$ cat config.mk
export PLATFORM = asap7
export DESIGN_NAME = uvmt_logs_st_rst_seq
export DESIGN_NICKNAME = d
export VERILOG_FILES = /design/src/rtl/uvmt_logs_st_rst_seq.sv
export SDC_FILE = /design/constraint.sdc
export NUM_CORES = 1
export LEC_CHECK = 0
export BUFFER_PORTS_ARGS = -buffer_cell BUFx2_ASAP7_75t_R
export CAP_MARGIN = 20
export CORE_ASPECT_RATIO = 2
export CORE_MARGIN = 1.5
export CORE_UTILIZATION = 55
export CORNER = WC
export DETAILED_ROUTE_END_ITERATION = 16
export GPL_TIMING_DRIVEN = 1
export PLACE_DENSITY = 0.78
export SLEW_MARGIN = 20
export SYNTH_ARGS = -nofsm -noshare
export SYNTH_HDL_FRONTEND = slang
export SYNTH_SLANG_ARGS = --single-unit
export TNS_END_PERCENT = 30
$ cat constraint.sdc
# times in ps, capacitances in fF
create_clock -name clk -period 520 [get_ports clk]
set_input_delay 104 -clock clk [delete_from_list [all_inputs] [get_ports clk]]
set_output_delay 104 -clock clk [all_outputs]
set_load 2 [all_outputs]
$ cat src/rtl/uvmt_logs_st_rst_seq.sv
// Reset sequencer: synchronizes reset release, holds, then releases per-domain
// resets in staggered order; also provides a cycle timestamp and sequence count.
module uvmt_logs_st_rst_seq #(
  parameter int unsigned SYNC_STAGES = 2,
  parameter int unsigned HOLD_CYCLES = 16,
  parameter int unsigned NUM_DOMAINS = 3,
  parameter int unsigned STAGGER     = 4,
  parameter int unsigned TS_WIDTH    = 32
) (
  input  logic                   clk,
  input  logic                   reset_n,
  input  logic                   sw_reset_req,
  output logic [NUM_DOMAINS-1:0] rst_n_out,
  output logic                   busy,
  output logic                   all_released,
  output logic [TS_WIDTH-1:0]    timestamp,
  output logic [7:0]             reset_count
);

  localparam int unsigned HCW = $clog2(HOLD_CYCLES) + 1;
  localparam int unsigned SCW = $clog2(STAGGER) + 1;
  localparam int unsigned IW  = (NUM_DOMAINS > 1) ? $clog2(NUM_DOMAINS) : 1;

  typedef enum logic [1:0] {
    ST_SYNC,
    ST_HOLD,
    ST_RELEASE,
    ST_RUN
  } state_t;

  state_t                 state;
  logic [SYNC_STAGES-1:0] sync;
  logic                   srst_n;
  logic [HCW-1:0]         hold_cnt;
  logic [SCW-1:0]         stag_cnt;
  logic [IW-1:0]          idx;
  logic                   hold_done;
  logic                   stag_done;
  logic                   last_idx;
  logic                   abort;
  logic                   enter_run;

  // Deassertion synchronizer; assertion is asynchronous through reset_n.
  always_ff @(posedge clk or negedge reset_n) begin
    if (!reset_n) sync <= '0;
    else          sync <= {sync[SYNC_STAGES-2:0], 1'b1};
  end

  assign srst_n = sync[SYNC_STAGES-1];

  always_ff @(posedge clk or negedge reset_n) begin
    if (!reset_n)    timestamp <= '0;
    else if (srst_n) timestamp <= timestamp + TS_WIDTH'(1);
  end

  always_comb begin
    hold_done = (hold_cnt == HCW'(HOLD_CYCLES - 1));
    stag_done = (stag_cnt == SCW'(STAGGER - 1));
    last_idx  = (idx == IW'(NUM_DOMAINS - 1));
    abort     = (state != ST_SYNC) && sw_reset_req;
    enter_run = !abort &&
                (((state == ST_HOLD) && hold_done && (NUM_DOMAINS == 1)) ||
                 ((state == ST_RELEASE) && stag_done && last_idx));
  end

  // Sequencer FSM. SYNC leaves on the edge where srst_n rises so that the hold
  // count starts from that edge, matching the software-request restart timing.
  always_ff @(posedge clk or negedge reset_n) begin
    if (!reset_n) begin
      state        <= ST_SYNC;
      hold_cnt     <= '0;
      stag_cnt     <= '0;
      idx          <= '0;
      rst_n_out    <= '0;
      all_released <= 1'b0;
      busy         <= 1'b1;
      reset_count  <= '0;
    end else begin
      if (abort) begin
        state     <= ST_HOLD;
        hold_cnt  <= '0;
        stag_cnt  <= '0;
        idx       <= '0;
        rst_n_out <= '0;
      end else begin
        unique case (state)
          ST_SYNC: begin
            if (sync[SYNC_STAGES-2]) begin
              state    <= ST_HOLD;
              hold_cnt <= '0;
            end
          end
          ST_HOLD: begin
            if (hold_done) begin
              rst_n_out <= NUM_DOMAINS'(1);
              stag_cnt  <= '0;
              idx       <= IW'(1);
              state     <= (NUM_DOMAINS == 1) ? ST_RUN : ST_RELEASE;
            end else begin
              hold_cnt <= hold_cnt + HCW'(1);
            end
          end
          ST_RELEASE: begin
            if (stag_done) begin
              rst_n_out <= rst_n_out | (NUM_DOMAINS'(1) << idx);
              stag_cnt  <= '0;
              if (last_idx) state <= ST_RUN;
              else          idx   <= idx + IW'(1);
            end else begin
              stag_cnt <= stag_cnt + SCW'(1);
            end
          end
          ST_RUN: begin
          end
        endcase
      end

      // Status flags follow entry to / exit from RUN.
      if (abort) begin
        all_released <= 1'b0;
        busy         <= 1'b1;
      end else if (enter_run) begin
        all_released <= 1'b1;
        busy         <= 1'b0;
        if (reset_count != 8'hFF) reset_count <= reset_count + 8'd1;
      end
    end
  end

endmodule

$ cat asap7_excerpts/config.mk
# Excerpt of asap7/config.mk
# The design's config.mk overrides what is set with ?=.
export DONT_USE_CELLS          = *x1p*_ASAP7* *xp*_ASAP7*
export DONT_USE_CELLS          += SDF* ICG*
export IO_PLACER_H             ?= M4
export IO_PLACER_V             ?= M5
export PLACE_DENSITY ?= 0.60
export MIN_ROUTING_LAYER       ?= M2
export MIN_CLK_ROUTING_LAYER   ?= M4
export MAX_ROUTING_LAYER       ?= M7
$ cat asap7_excerpts/tech.lef
# Excerpt of asap7/lef/asap7_tech_1x_201209.lef
LAYER M1
  TYPE ROUTING ;
  DIRECTION VERTICAL ;
  PITCH 0.036 ;
  WIDTH 0.018 ;
END M1
LAYER M2
  TYPE ROUTING ;
  DIRECTION HORIZONTAL ;
  WIDTH 0.018 ;
  PITCH 0.045 0.036 ;
END M2
LAYER M3
  TYPE ROUTING ;
  DIRECTION VERTICAL ;
  PITCH 0.036 ;
  WIDTH 0.018 ;
END M3
LAYER M4
  TYPE ROUTING ;
  DIRECTION HORIZONTAL ;
  PITCH 0.048 ;
  WIDTH 0.024 ;
END M4
LAYER M5
  TYPE ROUTING ;
  DIRECTION VERTICAL ;
  PITCH 0.048 ;
  WIDTH 0.024 ;
END M5
LAYER M6
  TYPE ROUTING ;
  DIRECTION HORIZONTAL ;
  PITCH 0.064 ;
  WIDTH 0.032 ;
END M6
LAYER M7
  TYPE ROUTING ;
  DIRECTION VERTICAL ;
  PITCH 0.064 ;
  WIDTH 0.032 ;
  TYPE ROUTING ;
  DIRECTION VERTICAL ;
END M7
# Excerpt of asap7/lef/asap7sc7p5t_28_R_1x_220121a.lef
SITE asap7sc7p5t
  CLASS CORE ;
  SIZE 0.054 BY 0.270 ;
END asap7sc7p5t
$ cat asap7_excerpts/setRC.tcl
# Excerpt of asap7/setRC.tcl
# kohm/um and fF/um, for estimates until the routed wires are extracted.
set_layer_rc -layer M2 -resistance 4.62311E-02 -capacitance 1.84542E-01
set_layer_rc -layer M3 -resistance 3.63251E-02 -capacitance 1.53955E-01
set_layer_rc -layer M4 -resistance 2.03083E-02 -capacitance 1.89434E-01
set_layer_rc -layer M5 -resistance 1.93005E-02 -capacitance 1.71593E-01
set_layer_rc -layer M6 -resistance 1.18619E-02 -capacitance 1.76146E-01
set_layer_rc -layer M7 -resistance 1.25311E-02 -capacitance 1.47030E-01
set_wire_rc -signal -resistance 3.23151E-02 -capacitance 1.73323E-01
set_wire_rc -clock -resistance 5.13971E-02 -capacitance 1.44549E-01
$ cat asap7_excerpts/cells.lib
/* An excerpt, not the whole library; the values are those that the flow read. It holds, for a
   selection of cell families, the type with the most total area after synthesis of run 1. It also
   covers part of the worst setup path after layout of run 1. Delay tables are given for some arcs
   of that path. All files have the units and conditions of the first. Other cells, attributes and
   tables are omitted. */
/* asap7/lib/NLDM/asap7sc7p5t_AO_RVT_SS_nldm_211120.lib.gz */
library (asap7sc7p5t_AO_RVT_SS_nldm_211120) {
  delay_model : table_lookup;
  capacitive_load_unit (1,ff);
  leakage_power_unit : "1pW";
  time_unit : "1ps";
  voltage_unit : "1V";
  nom_temperature : 100;
  nom_voltage : 0.63;
  operating_conditions (PVT_0P63V_100C) {
    process : 1;
    temperature : 100;
    voltage : 0.63;
  }
  lu_table_template (delay_template_7x7_x1) {
    variable_1 : input_net_transition;
    variable_2 : total_output_net_capacitance;
  }
  cell (AOI21x1_ASAP7_75t_R) {
    area : 0.11664;
    pin (Y) {
      direction : output;
      function : "(!A1 * !B) + (!A2 * !B)";
      timing () {
        related_pin : "A2";
        timing_sense : negative_unate;
        timing_type : combinational;
        cell_rise (delay_template_7x7_x1) {
          index_1 ("5, 10, 20, 40, 80, 160, 320");
          index_2 ("0.36, 0.72, 1.44, 2.88, 5.76, 11.52, 23.04");
          values ( \
            "12.5109, 14.838, 19.4455, 28.5967, 46.8341, 83.2848, 156.095", \
            "13.9075, 16.2542, 20.8773, 30.0598, 48.3105, 84.7338, 157.555", \
            "16.424, 18.8221, 23.4439, 32.6812, 50.951, 87.3792, 160.26", \
            "19.9613, 22.8421, 28.1972, 37.7186, 55.9967, 92.5412, 165.263", \
            "24.6821, 28.2825, 34.9589, 46.445, 66.3129, 102.806, 175.137", \
            "30.551, 35.4307, 43.721, 58.2718, 82.5245, 122.307, 196.061", \
            "38.846, 44.9548, 55.9164, 74.4732, 104.993, 154.73, 236.706" \
          );
        }
      }
    }
    pin (A1) {
      direction : input;
      capacitance : 1.02945;
    }
    pin (A2) {
      direction : input;
      capacitance : 0.885352;
    }
    pin (B) {
      direction : input;
      capacitance : 1.06635;
    }
  }
}
/* asap7/lib/NLDM/asap7sc7p5t_INVBUF_RVT_SS_nldm_220122.lib.gz */
library (asap7sc7p5t_INVBUF_RVT_SS_nldm_211120) {
  cell (INVx1_ASAP7_75t_R) {
    area : 0.04374;
    leakage_power () {
      value : 707.158;
    }
    pin (Y) {
      direction : output;
      function : "!A";
    }
    pin (A) {
      direction : input;
      capacitance : 0.578766;
    }
  }
}
/* asap7/lib/NLDM/asap7sc7p5t_SEQ_RVT_SS_nldm_220123.lib */
library (asap7sc7p5t_SEQ_RVT_SS_nldm_220123) {
  lu_table_template (delay_template_7x7) {
    variable_1 : input_net_transition;
    variable_2 : total_output_net_capacitance;
  }
  cell (DFFASRHQNx1_ASAP7_75t_R) {
    area : 0.37908;
    leakage_power () {
      value : 4004.39;
    }
    pin (QN) {
      direction : output;
      function : "IQN";
      timing () {
        related_pin : "CLK";
        timing_sense : non_unate;
        timing_type : rising_edge;
        cell_fall (delay_template_7x7) {
          index_1 ("5, 10, 20, 40, 80, 160, 320");
          index_2 ("0.72, 1.44, 2.88, 5.76, 11.52, 23.04, 46.08");
          values ( \
            "80.3453, 89.6984, 103.894, 124.444, 157.11, 215.258, 327.35", \
            "82.1774, 91.5516, 105.75, 126.286, 158.988, 217.08, 329.112", \
            "85.879, 95.2297, 109.433, 129.978, 162.66, 220.817, 332.963", \
            "92.7843, 102.134, 116.347, 136.878, 169.595, 227.733, 339.94", \
            "103.8, 113.186, 127.4, 147.952, 180.674, 238.76, 350.848", \
            "119.48, 128.851, 143.06, 163.615, 196.357, 254.443, 366.515", \
            "141.763, 151.05, 165.217, 185.76, 218.484, 276.574, 388.898" \
          );
        }
      }
    }
    pin (CLK) {
      direction : input;
      capacitance : 0.433982;
    }
    pin (D) {
      direction : input;
      capacitance : 0.527811;
    }
    pin (RESETN) {
      direction : input;
      capacitance : 0.704025;
    }
    pin (SETN) {
      direction : input;
      capacitance : 1.02641;
    }
    ff (IQN,IQNN) {
      clear : "!SETN";
      clocked_on : "CLK";
      next_state : "!D";
      preset : "!RESETN";
    }
  }
}
/* asap7/lib/NLDM/asap7sc7p5t_SIMPLE_RVT_SS_nldm_211120.lib.gz */
library (asap7sc7p5t_SIMPLE_RVT_SS_nldm_211120) {
  lu_table_template (delay_template_7x7_x1) {
    variable_1 : input_net_transition;
    variable_2 : total_output_net_capacitance;
  }
  cell (OR4x1_ASAP7_75t_R) {
    area : 0.10206;
    pin (Y) {
      direction : output;
      function : "(A) + (B) + (C) + (D)";
      timing () {
        related_pin : "C";
        timing_sense : positive_unate;
        timing_type : combinational;
        cell_fall (delay_template_7x7_x1) {
          index_1 ("5, 10, 20, 40, 80, 160, 320");
          index_2 ("0.72, 1.44, 2.88, 5.76, 11.52, 23.04, 46.08");
          values ( \
            "55.8305, 62.1563, 72.2673, 88.9718, 118.536, 174.891, 286.385", \
            "56.8317, 63.1459, 73.2411, 89.9646, 119.531, 175.885, 287.384", \
            "58.7006, 65.0076, 75.1061, 91.827, 121.428, 177.756, 289.253", \
            "62.1578, 68.4598, 78.5703, 95.2756, 124.853, 181.19, 292.716", \
            "68.5641, 74.97, 85.1382, 101.969, 131.607, 187.915, 299.43", \
            "77.4539, 84.1589, 94.863, 112.248, 142.525, 199.155, 310.546", \
            "92.0786, 99.2649, 110.555, 128.498, 159.276, 216.44, 328.729" \
          );
        }
      }
    }
    pin (A) {
      direction : input;
      capacitance : 0.553988;
    }
    pin (B) {
      direction : input;
      capacitance : 0.50988;
    }
    pin (C) {
      direction : input;
      capacitance : 0.505853;
    }
    pin (D) {
      direction : input;
      capacitance : 0.524946;
    }
  }
  cell (XNOR2x2_ASAP7_75t_R) {
    area : 0.16038;
    leakage_power () {
      value : 3279.96;
    }
    pin (Y) {
      direction : output;
      function : "(A * B) + (!A * !B)";
    }
    pin (A) {
      direction : input;
      capacitance : 0.902191;
    }
    pin (B) {
      direction : input;
      capacitance : 0.858791;
    }
  }
}
; ---- Yosys cells after proc, flatten, opt, wreduce, memory -nomap -nowiden
; Index checks and enable logic that the tools add are counted.
[totals]
wordCells = 74
inputBits = 3
regBits = 59
[op_classes]
shifts = 1
bitwise = 2
n_addsub = 5
n_mux = 27
eq_ne = 12
reduce_logical = 17
[ops]
columns = op, count
row1 = $add 32x1->32 const B, 1
row2 = $mux 2, 9
row3 = $mux 3, 6
row4 = $ne 3x3->1 const B, 6
row5 = $mux 5, 3
row6 = $pmux 3 s2, 2
row7 = $pmux 5 s2, 1
row8 = $reduce_and 3->1, 3
row9 = $add 8x1->8 const B, 1
row10 = $ne 8x8->1 const B, 1
row11 = $pmux 2 s3, 1
row12 = $reduce_bool 3->1, 2
row13 = $add 5x1->5 const B, 1
row14 = $eq 5x4->1 const B, 1
row15 = $reduce_and 5->1, 1
row16 = $eq 2x2->1 const B, 2
row17 = $logic_and 1x1->1, 4
row18 = $mux 1, 4
row19 = $pmux 2 s2, 1
row20 = $reduce_and 4->1, 1
row21 = $reduce_bool 2->1, 2
row22 = $reduce_bool 4->1, 1
row23 = $add 3x1->3 const B, 1
row24 = $eq 3x2->1 const B, 1
row25 = 8 further kinds, 8

; ---- Longest topological paths before layout
; Gate-level depths: netlist of run 1.
[logic_depth]
depth_word = 6
mapped_depth = 7

; ---- Least setup slack after synthesis of run 1
; OpenSTA, ideal clock, no wires.
[synth_timing]
path_kind = register to register
from = reg timestamp[0]
to = reg timestamp[29]
synth_period_minus_slack_ps = 489.2
required_time_ps = 482.6
slack_ps = 30.8
t_arrival_ps = 451.8
path_stages_with_launch = 8
cell_sequence = DFFASRHQNx1 > OR5x1 > BUFx6f > OR3x2 > OR3x1 > BUFx3 > OR4x1 > AOI21x1
[synth_via]
elab_chain_len = 1
[synth_lines]
columns = item, line_no
row1 = from (decl), 16  ; output logic [TS_WIDTH-1:0] timestamp,
row2 = from (signal assigned), 53  ; else if (srst_n) timestamp <= timestamp + TS_WIDTH'(1);
row3 = $add 32x1->32, 53
; Every way passes these cells.
; A chain may end at the register's enable or synchronous reset.

; ---- Worst setup path after layout of run 1
[layout_timing]
from = reg timestamp[17]
to = reg timestamp[29]
; The elaborated chain is that of the path after synthesis.

; ---- Cells and area after synthesis of run 1, for the excerpt's cell types
[synth_cells_by_type]
columns = cell_type, count, total_area_um2
row1 = DFFASRHQNx1, 59, 22.366
row2 = XNOR2x2, 18, 2.887
row3 = INVx1, 60, 2.624
row4 = OR4x1, 21, 2.143
row5 = AOI21x1, 8, 0.933
row6 = types not in the excerpt (25), 128, 12.743
row7 = total, 294, 43.696

; ---- Worst setup path after layout of run 1, arc by arc
; Extracted parasitics: loads include the wires, and delays are computed at the effective capacitance, not at the whole load.
[layout_launch]
path_kind = register to register
launch_clk_at_ps = 87.6
[layout_arcs]
columns = cell_type, pins, edge_in_out, input_wire_delay_ps, in_slew_ps, fanout, output_load_fF, cell_delay_ps, out_arrival_ps
row1 = DFFASRHQNx1, CLK->QN, rise->fall, 0.0, 28.5, 4, 2.78, 111.2, 198.8
row2 = OR4x1, C->Y, fall->fall, 0.4, 59.4, 4, 3.28, 83.9, 283.1
row3 = OR4x1, D->Y, fall->fall, 0.3, 49.8, 2, 1.28, 69.1, 352.4
row4 = OR3x1, C->Y, fall->fall, 0.1, 29.4, 8, 6.62, 81.6, 434.0
row5 = OR4x1, D->Y, fall->fall, 1.5, 79.9, 1, 1.00, 70.8, 506.4
row6 = AOI21x1, A2->Y, fall->rise, 0.1, 25.9, 1, 0.61, 19.2, 525.7
[layout_capture]
t_arrival_ps = 525.7
required_time_ps = 578.0
slack_ps = 52.3

==> impl_metrics.ini, run 1 <==
[layout]
finish.net_count = 416
final_cell_count_no_fill = 509
syn_to_final_growth_pct = 24.4
ratio_of_cells_with_drive_above_1_in_the_final_layout = 0.317
num_antenna_cells = 0
mostFrequentLayoutCells = INVx1_ASAP7_75t_R, TIEHIx1_ASAP7_75t_R, DFFASRHQNx1_ASAP7_75t_R
nFillCells = 435

[floorplanning]
initial_cell_density_of_the_core = 0.562
floorplan.die.height_um = 15.6
io_pins = 48
design.core.area_um2 = 77.8
rows = 46
floorplan.die_area_um2 = 145
die_w_um = 9.30

[synthesis]
synth_cells = 294
synth-simple-area-share = 0.206
yosys.area_share.xor_xnor = 0.0858
async_flop_share = 1.00
post_synth_instance_area_um2 = 43.7
synthDominantAreaCellType = DFFASRHQNx1_ASAP7_75t_R
synthDominantCellAreaShare = 0.512
ys_types = 30
ys_ff_latch = 59
synth-seq-area-share = 0.512
synth_fa_ha_area_frac = 0
syn-mean-instance-area_um2 = 0.149
ys_dominant_reg_cell = DFFASRHQNx1_ASAP7_75t_R
synth.yosys.warnings = 1
synth_compound_area_frac = 0.116
synth_comb_area_leader = simple AND/OR/NAND/NOR gates
yosys-top-cells-area = DFFASRHQNx1_ASAP7_75t_R, XNOR2x2_ASAP7_75t_R, INVx1_ASAP7_75t_R

[power]
p_total_mw = 0.233
cellPowerDensity_mw_per_mm2 = 4280
worst_case_vdd_ir_drop_mv = 1.03
leakage_nw = 562

[worst_setup_path]
worstSetupStartpointType = register
path_delay_family = simple AND/OR/NAND/NOR gates
cpMaxStageDelayCell = DFFASRHQNx1_ASAP7_75t_R
r2r_start = timestamp[17]
r2r_depth = 5
cells_traversed_along_the_worst_timing_path = OR4x1 -> OR4x1 -> OR3x1 -> OR4x1 -> AOI21x1
crit_buf_inv = 0
rrSetupSlack_ps = 52
crit_type = register to register
worst-endpoint-required_ps = 578
critical-path-top-cell-by-count = OR4x1_ASAP7_75t_R
crit_path_max_incr_delay_ps = 111
worst-endpoint-arrival_ps = 526
setup.worst_path.end_class = register
crit-reg2reg-capture = timestamp[29]
crit_path_max_fanout = 8

[detailed_routing]
vias = 2996
detail_route.wl_per_cell_um = 1.64
wl_m2_um = 254
m4RoutedLength_um = 56
drt_iter0_markers = 52
route.detailed.vias_per_inst = 5.89
firstDrtPassIters = 4
number_of_remaining_drc_errors = 0
routed_m3_length_um = 499
drtAntennaViolNets = 0
totalWireLength_um = 836

[status]
status = finished, final reports clean

[job]
timing.max_cap.violations = 0

[clocking]
cts.hold.buffers_added = 0
clk-insertion-delay-late_ps = 88
cts-root-buf = BUFx4_ASAP7_75t_R
post_cts_resize_count = 0
cts-buffers-inserted = 9
h-tree-depth = 3
post_cts_setup_bufs = 0
clk_path_buf_depth = 2
cts.sinks = 59
clkTransAtPathRegs_ps = 30
clock_tree_from_tritoncts = done

[grt]
globalRouteTotalUtil = 0.0754
grt_pass1_wl_um = 1400
vias_in_the_first_global_route = 2995
groute.layer.m2.usage = 0.132
grt_start_max_net_pins = 36
globalRoute.totalOverflow = 0
global_route.usage.m3 = 0.179
grt-busiest-layer = M3
gr-usage-m4 = 0.0248

[placement]
place_congestion = 0.584
placedCellCount = 494
dpl.hpwl_um = 663
buffer_ports.inserted = 47
placement.setup.worst_slack_ps = 46.1

[timing]
min_period_over_period = 0.899
final_period_minus_worst_setup_slack_ps = 468
timing.final.ws_setup_ps = 52.3
grt_setup_unrepaired = no
setup_viol = 0
timing.clock.skew_ps = 5.30
final_max_slew_viol_count = 0
totalNegativeSetupSlack_ps = 0
max_slew_margin = 0.467
worst_pin_slew_ps = 171
timing_hold_violations_final = 0
achievable-frequency_mhz = 2140

[worst_hold_path]
min_path_type = primary input to async pin
## report_power, final
part	internal, mW	switching (mW)
Combinational	0.0241	0.0264
Clock	0.0533	0.0349
Sequential	0.0838	0.00994
## cells by family after synthesis
family | Yosys count
AND/OR/NAND/NOR | 95
buffers and inverters | 69
flip-flops | 59
AO/OA/AOI/OAI | 47
XOR/XNOR | 23
other | 1
## worst register-to-register path: stages (launching register included)
cell and delay (ps):
DFFASRHQNx1_ASAP7_75t_R 111, OR4x1_ASAP7_75t_R 84, OR4x1_ASAP7_75t_R 69, OR3x1_ASAP7_75t_R 82, OR4x1_ASAP7_75t_R 72, AOI21x1_ASAP7_75t_R 19
## flip-flops by register name (all words and copies together) (netlist names)
| name | count |
|---|---|
| state | 2 |
| stag_cnt | 3 |
| hold_cnt | 5 |
| timestamp | 32 |
| idx | 2 |
| busy | 1 |
| sync | 2 |
| rst_n_out | 3 |
| reset_count | 8 |
| all_released | 1 |
## cell type report
cell class              instances  area [um2]  area share
flip-flops and latches         59        22.4       0.412
clock buffers                  15        1.92      0.0354
multi-input cells             165        17.8       0.328
tie cells                      60        2.62      0.0483
repair buffers                 58        4.29      0.0789
well taps                      92        2.68      0.0494
inverters                      60        2.62      0.0483
## cells in the mapped netlist (all sizes together), types with 3 or more instances
master     count
INV           60
DFFASRHQN     59
OR4           25
OR3           22
XNOR2         22
NOR2          11
OA21          11
OAI21         11
AND2          10
AO21          10
OR2           10
BUF            9
AOI21          8
NAND2          6
AND3           4
AND4           3
OA211          3
OR5            3
## layer usage
layer | vias to the layer above | part of all wire
M1 | 1133 | -
M2 | 1657 | 0.30
M3 | 169 | 0.60
M4 | 37 | 0.067
M5 | 0 | 0.030
M6 | 0 | 0
M7 | - | 0
## per-stage QoR
stage                      util  hold slack [ps]  area [um2]
after detailed placement  0.674             83.5        52.4
after CTS                 0.698             36.8        54.3
final                     0.698             33.4        54.3
after global placement    0.674             83.4        52.4
after floorplan               -             61.2        46.3
after global routing      0.698             31.0        54.3
## worst max-delay path by stage
stage                     endpoint  cells past startpoint     startpoint
floorplan            timestamp[29]                      7   timestamp[0]
global placement    reset_count[4]                      6   sw_reset_req
detailed placement  reset_count[4]                      6   sw_reset_req
CTS                  timestamp[29]                      5   timestamp[2]
global route         timestamp[29]                      5  timestamp[17]
finish               timestamp[29]                      5  timestamp[17]
Note: power is estimated with default switching activity, not from simulation.
==> run 2, diff against run 1 <==
==> constraint.sdc (replaced) <==
# times in ps, capacitances in fF
create_clock -name clk -period 520 [get_ports clk]
set_input_delay 78 -clock clk [delete_from_list [all_inputs] [get_ports clk]]
set_output_delay 78 -clock clk [all_outputs]
set_load 2 [all_outputs]
==> run 2 against run 1 <==
Flip-flop and latch count unchanged. Global-route usage decreased by 0.19 points. Critical path type unchanged. Critical endpoint unchanged. Maximum frequency increased by 0.19%. Largest power group unchanged.
==> impl_metrics.ini, run 2 (synthesis results as in run 1) <==
[power]
power_frac_comb = 0.221
leakage_nw = 562
p_total_mw = 0.230
power.switching_mw = 0.0706
cellPowerDensity_mw_per_mm2 = 4230
sw_share = 0.307
seqPwrFrac = 0.406
cellInternalPower_mw = 0.159
clock_power_share = 0.373
worst_case_vdd_ir_drop_mv = 1.38

[worst_hold_path]
min_path_type = primary input to async pin

[layout]
finish.net_count = 417
syn_to_final_growth_pct = 24.4
num_antenna_cells = 0
register_area_um2 = 22.4
largest_reg_flops = 32
multi_input_area_um2 = 17.8
nFillCells = 414
largest_registers = timestamp x32, reset_count x8, hold_cnt x5
mostFrequentLayoutCells = INVx1_ASAP7_75t_R, TIEHIx1_ASAP7_75t_R, BUFx2_ASAP7_75t_R
fin_area_um2 = 54.4
largest-register = timestamp
ratio_of_cells_with_drive_above_1_in_the_final_layout = 0.320

[timing]
grt_setup_unrepaired = no
worst_pin_slew_ps = 211
achievable-frequency_mhz = 2140
totalNegativeSetupSlack_ps = 0
timing.clock.skew_ps = 4.65
final_period_minus_worst_setup_slack_ps = 467
final_max_slew_viol_count = 0
min_period_over_period = 0.898
max_slew_margin = 0.342
setup_viol = 0
timing_hold_violations_final = 0

[clocking]
clk-insertion-delay-late_ps = 88
cts.sinks = 59
clock_tree_from_tritoncts = done
cts-root-buf = BUFx4_ASAP7_75t_R
post_cts_resize_count = 0
post_cts_setup_bufs = 0
cts-buffers-inserted = 9
cts.hold.buffers_added = 0
clk_path_buf_depth = 2
h-tree-depth = 3
clkTransAtPathRegs_ps = 29

[floorplanning]
rows = 46
io_pins = 48
design.core.area_um2 = 77.8
floorplan.die_area_um2 = 145
die_w_um = 9.30
floorplan.die.height_um = 15.6
initial_cell_density_of_the_core = 0.562

[worst_setup_path]
worst-endpoint-required_ps = 577
setup.worst_path.end_class = register
worstSetupStartpointType = register
cpMaxStageDelayCell = DFFASRHQNx1_ASAP7_75t_R
cells_traversed_along_the_worst_timing_path = OR5x1 -> OR3x2 -> OR3x1 -> OR4x1 -> AOI21x1
crit_type = register to register
crit_path_max_incr_delay_ps = 106
worst-endpoint-arrival_ps = 524
crit_path_max_fanout = 8

[detailed_routing]
vias = 2945
firstDrtPassIters = 4
drt_iter0_markers = 57
route.detailed.vias_per_inst = 5.76
detail_route.wl_per_cell_um = 1.63
totalWireLength_um = 833
number_of_remaining_drc_errors = 0
drtAntennaViolNets = 0

[grt]
globalRoute.totalOverflow = 0
grt_start_max_net_pins = 46
vias_in_the_first_global_route = 2903
grt_pass1_wl_um = 1370
globalRouteTotalUtil = 0.0735

[status]
status = finished, final reports clean

[placement]
place_congestion = 0.541
dpl.hpwl_um = 661
dpl_cell_area_um2 = 52.5
buffer_ports.inserted = 47

[job]
timing.max_cap.violations = 0
## run 2: cell types whose count changed in the layout (fill, tap and decap cells not counted), sizes merged
cell,before,now
BUF,73,75
## run 2: metal layers
metal	GRT usage	up-vias	wire, um
M6	0	0	0
M2	0.127	1616	258
M1	-	1136	-
M4	0.0251	38	56
M7	0	-	0
M3	0.172	155	487
M5	0.0306	0	30
## run 2: area by class of cell
cell class              count  area share
well taps                  92      0.0494
clock buffers              16      0.0349
multi-input cells         165       0.328
tie cells                  60      0.0483
flip-flops and latches     59       0.411
inverters                  60      0.0483
repair buffers             59      0.0797
## run 2: stage by stage
stage	utilization	cells	worst slack (ps)	hold slack, ps
after floorplan	-	353	30.8	35.2
after global placement	0.674	495	59.3	80.9
after detailed placement	0.674	495	54.7	82.0
after CTS	0.699	511	51.4	22.6
after global routing	0.699	511	36.4	19.3
final	0.699	511	53.2	18.4
## run 2: critical path: cells and delay by family, from the launching register on
family | cells | cell delay, ps
compound gates | 1 | 20
flops | 1 | 106
simple gates | 4 | 309
## run 2: worst paths after layout
path | start | to | slack (ps) | cells past startpoint
min | reset_n | timestamp[31] | 18 | 1
max in group asynchronous | reset_n | hold_cnt[0] | 354 | 2
min in group clk | sw_reset_req | all_released | 59 | 3
max reg2reg | timestamp[2] | timestamp[29] | 53 | 5
max | timestamp[2] | timestamp[29] | 53 | 5
min reg2reg | sync[0] | sync[1] | 80 | 1
## run 2: power groups by stage
| stage | Combinational (mW) | Sequential [mW] | Clock (mW) |
|---|---|---|---|
| floorplan | 0.0340 | 0.0964 | 0 |
| global placement | 0.0508 | 0.0950 | 0 |
| detailed placement | 0.0509 | 0.0953 | 0 |
| CTS | 0.0512 | 0.0934 | 0.0868 |
| global route | 0.0539 | 0.0943 | 0.0908 |
| finish | 0.0508 | 0.0934 | 0.0859 |
==> run 3, diff against run 2 <==
- CORE_ASPECT_RATIO: 2 -> 1.2
- GPL_ROUTABILITY_DRIVEN: not set -> 0
==> run 3 against run 2 <==
Design area decreased by 0.59%. Die area decreased by 2.1%. Power decreased by 5.3%. Sequential power decreased by 1%. Clock power decreased by 16%. Non-clock buffer count increased by 5.
==> impl_metrics.ini, run 3 (synthesis results as in run 1) <==
[worst_setup_path]
r2r_depth = 5
worstSetupStartpointType = register
cpMaxStageDelayCell = DFFASRHQNx1_ASAP7_75t_R
crit_path_max_incr_delay_ps = 119
setup.worst_path.end_class = register
path_delay_family = simple AND/OR/NAND/NOR gates
r2r_start = timestamp[4]
crit_path_max_fanout = 8
crit_cells = 5
cells_traversed_along_the_worst_timing_path = OR4x2 -> OR3x2 -> OR3x1 -> OR4x1 -> AOI21x1
worst-endpoint-arrival_ps = 549
crit_buf_inv = 0
crit_type = register to register
worst-endpoint-required_ps = 583
worst_setup_path_start = timestamp[4]

[layout]
most_common_cell_after_layout_fill_and_taps_aside = BUFx2_ASAP7_75t_R
largest_registers = timestamp x32, reset_count x8, hold_cnt x5
num_antenna_cells = 0
ratio_of_cells_with_drive_above_1_in_the_final_layout = 0.328
mostFrequentLayoutCells = BUFx2_ASAP7_75t_R, INVx1_ASAP7_75t_R, TIEHIx1_ASAP7_75t_R
fin_area_um2 = 54.0
finish.net_count = 422
syn_to_final_growth_pct = 23.7
largest_reg_flops = 32
largest-register = timestamp

[floorplanning]
io_pins = 48
floorplan.die_area_um2 = 142
rows = 35
die_w_um = 11.1
initial_cell_density_of_the_core = 0.571
design.core.area_um2 = 76.5
floorplan.die.height_um = 12.8

[timing]
final_period_minus_worst_setup_slack_ps = 486
worst_pin_slew_ps = 104
grt_setup_unrepaired = no
min_period_over_period = 0.934
totalNegativeSetupSlack_ps = 0
timing_hold_violations_final = 0
final_max_slew_viol_count = 0
setup_viol = 0
max_slew_margin = 0.675
achievable-frequency_mhz = 2060
timing.final.ws_setup_ps = 34.4
timing.clock.skew_ps = 9.17

[clocking]
cts-root-buf = BUFx2_ASAP7_75t_R
clock_tree_from_tritoncts = done
post_cts_resize_count = 0
cts.sinks = 59
clk_path_buf_depth = 2
cts-buffers-inserted = 9
clk-insertion-delay-late_ps = 94
h-tree-depth = 3
clkTransAtPathRegs_ps = 45

[detailed_routing]
m4RoutedLength_um = 52
number_of_remaining_drc_errors = 0
totalWireLength_um = 760
firstDrtPassIters = 4
vias = 2980
drtAntennaViolNets = 0
route.detailed.vias_per_inst = 6.03
drt_iter0_markers = 92
routed_m3_length_um = 413
wl_m2_um = 260
detail_route.wl_per_cell_um = 1.54

[power]
leakage_nw = 564
worst_case_vdd_ir_drop_mv = 1.29
p_total_mw = 0.218
cellPowerDensity_mw_per_mm2 = 4030

[placement]
dpl.hpwl_um = 578
buffer_ports.inserted = 47
dpl_cell_area_um2 = 51.8
placement.setup.worst_slack_ps = 42.4

[job]
timing.max_cap.violations = 0

[grt]
globalRouteTotalUtil = 0.0677
globalRoute.totalOverflow = 0
grt_pass1_wl_um = 1280
grt_start_max_net_pins = 53
vias_in_the_first_global_route = 2935

[status]
status = finished, final reports clean

[worst_hold_path]
min_path_type = primary input to async pin
run 3: cell types whose count changed in the layout (fill, tap and decap cells not counted), sizes merged:
cell / delta
BUF: +2
INV: +3
run 3: what timing repair did:
item	4_1_cts	5_1_grt
setup buffers	0	0
endpoints found under the hold margin	0	13
hold buffers	0	3
run 3: final timing paths:
path,end,slack [ps]
worst max-delay path,timestamp[29],34
worst min-delay path,hold_cnt[4],19
worst max register to register,timestamp[29],34
worst min register to register,sync[1],75
max in group asynchronous,timestamp[0],371
min in group clk,all_released,45
run 3: final cells by class:
class / instances / area, um2
Fill cell: 424 / 22.5
Sequential cell: 59 / 22.4
Multi-Input combinational cell: 165 / 17.8
Timing Repair Buffer: 64 / 5.03
Inverter: 60 / 2.62
Tie cell: 60 / 2.62
Tap cell: 70 / 2.04
Clock buffer: 13 / 1.28
Clock inverter: 3 / 0.233
run 3: power by group:
part	internal [mW]	leakage (nW)	switching, mW
sequential	0.0833	121	0.00895
combinational	0.0256	420	0.0274
clock	0.0334	23.8	0.0386
run 3: worst reg2reg max path, stage delays in order (launching register included):
cell and delay, ps:
DFFASRHQNx1_ASAP7_75t_R 119, OR4x2_ASAP7_75t_R 93, OR3x2_ASAP7_75t_R 72, OR3x1_ASAP7_75t_R 81, OR4x1_ASAP7_75t_R 73, AOI21x1_ASAP7_75t_R 20
run 3: per-stage QoR:
step                 util  cells  hold WS (ps)
floorplan               -    353          35.2
global placement    0.677    473          79.2
detailed placement  0.677    473          80.6
CTS                 0.697    489          20.6
global route        0.706    494          13.7
finish              0.706    494          18.8
run 3: routing by layer:
metal,part of all wire,GRT usage,up-vias
M7,0,0,-
M6,0,0,0
M5,0.043,0.0273,2
M4,0.068,0.0155,47
M3,0.54,0.148,171
M2,0.34,0.137,1611
M1,-,-,1149
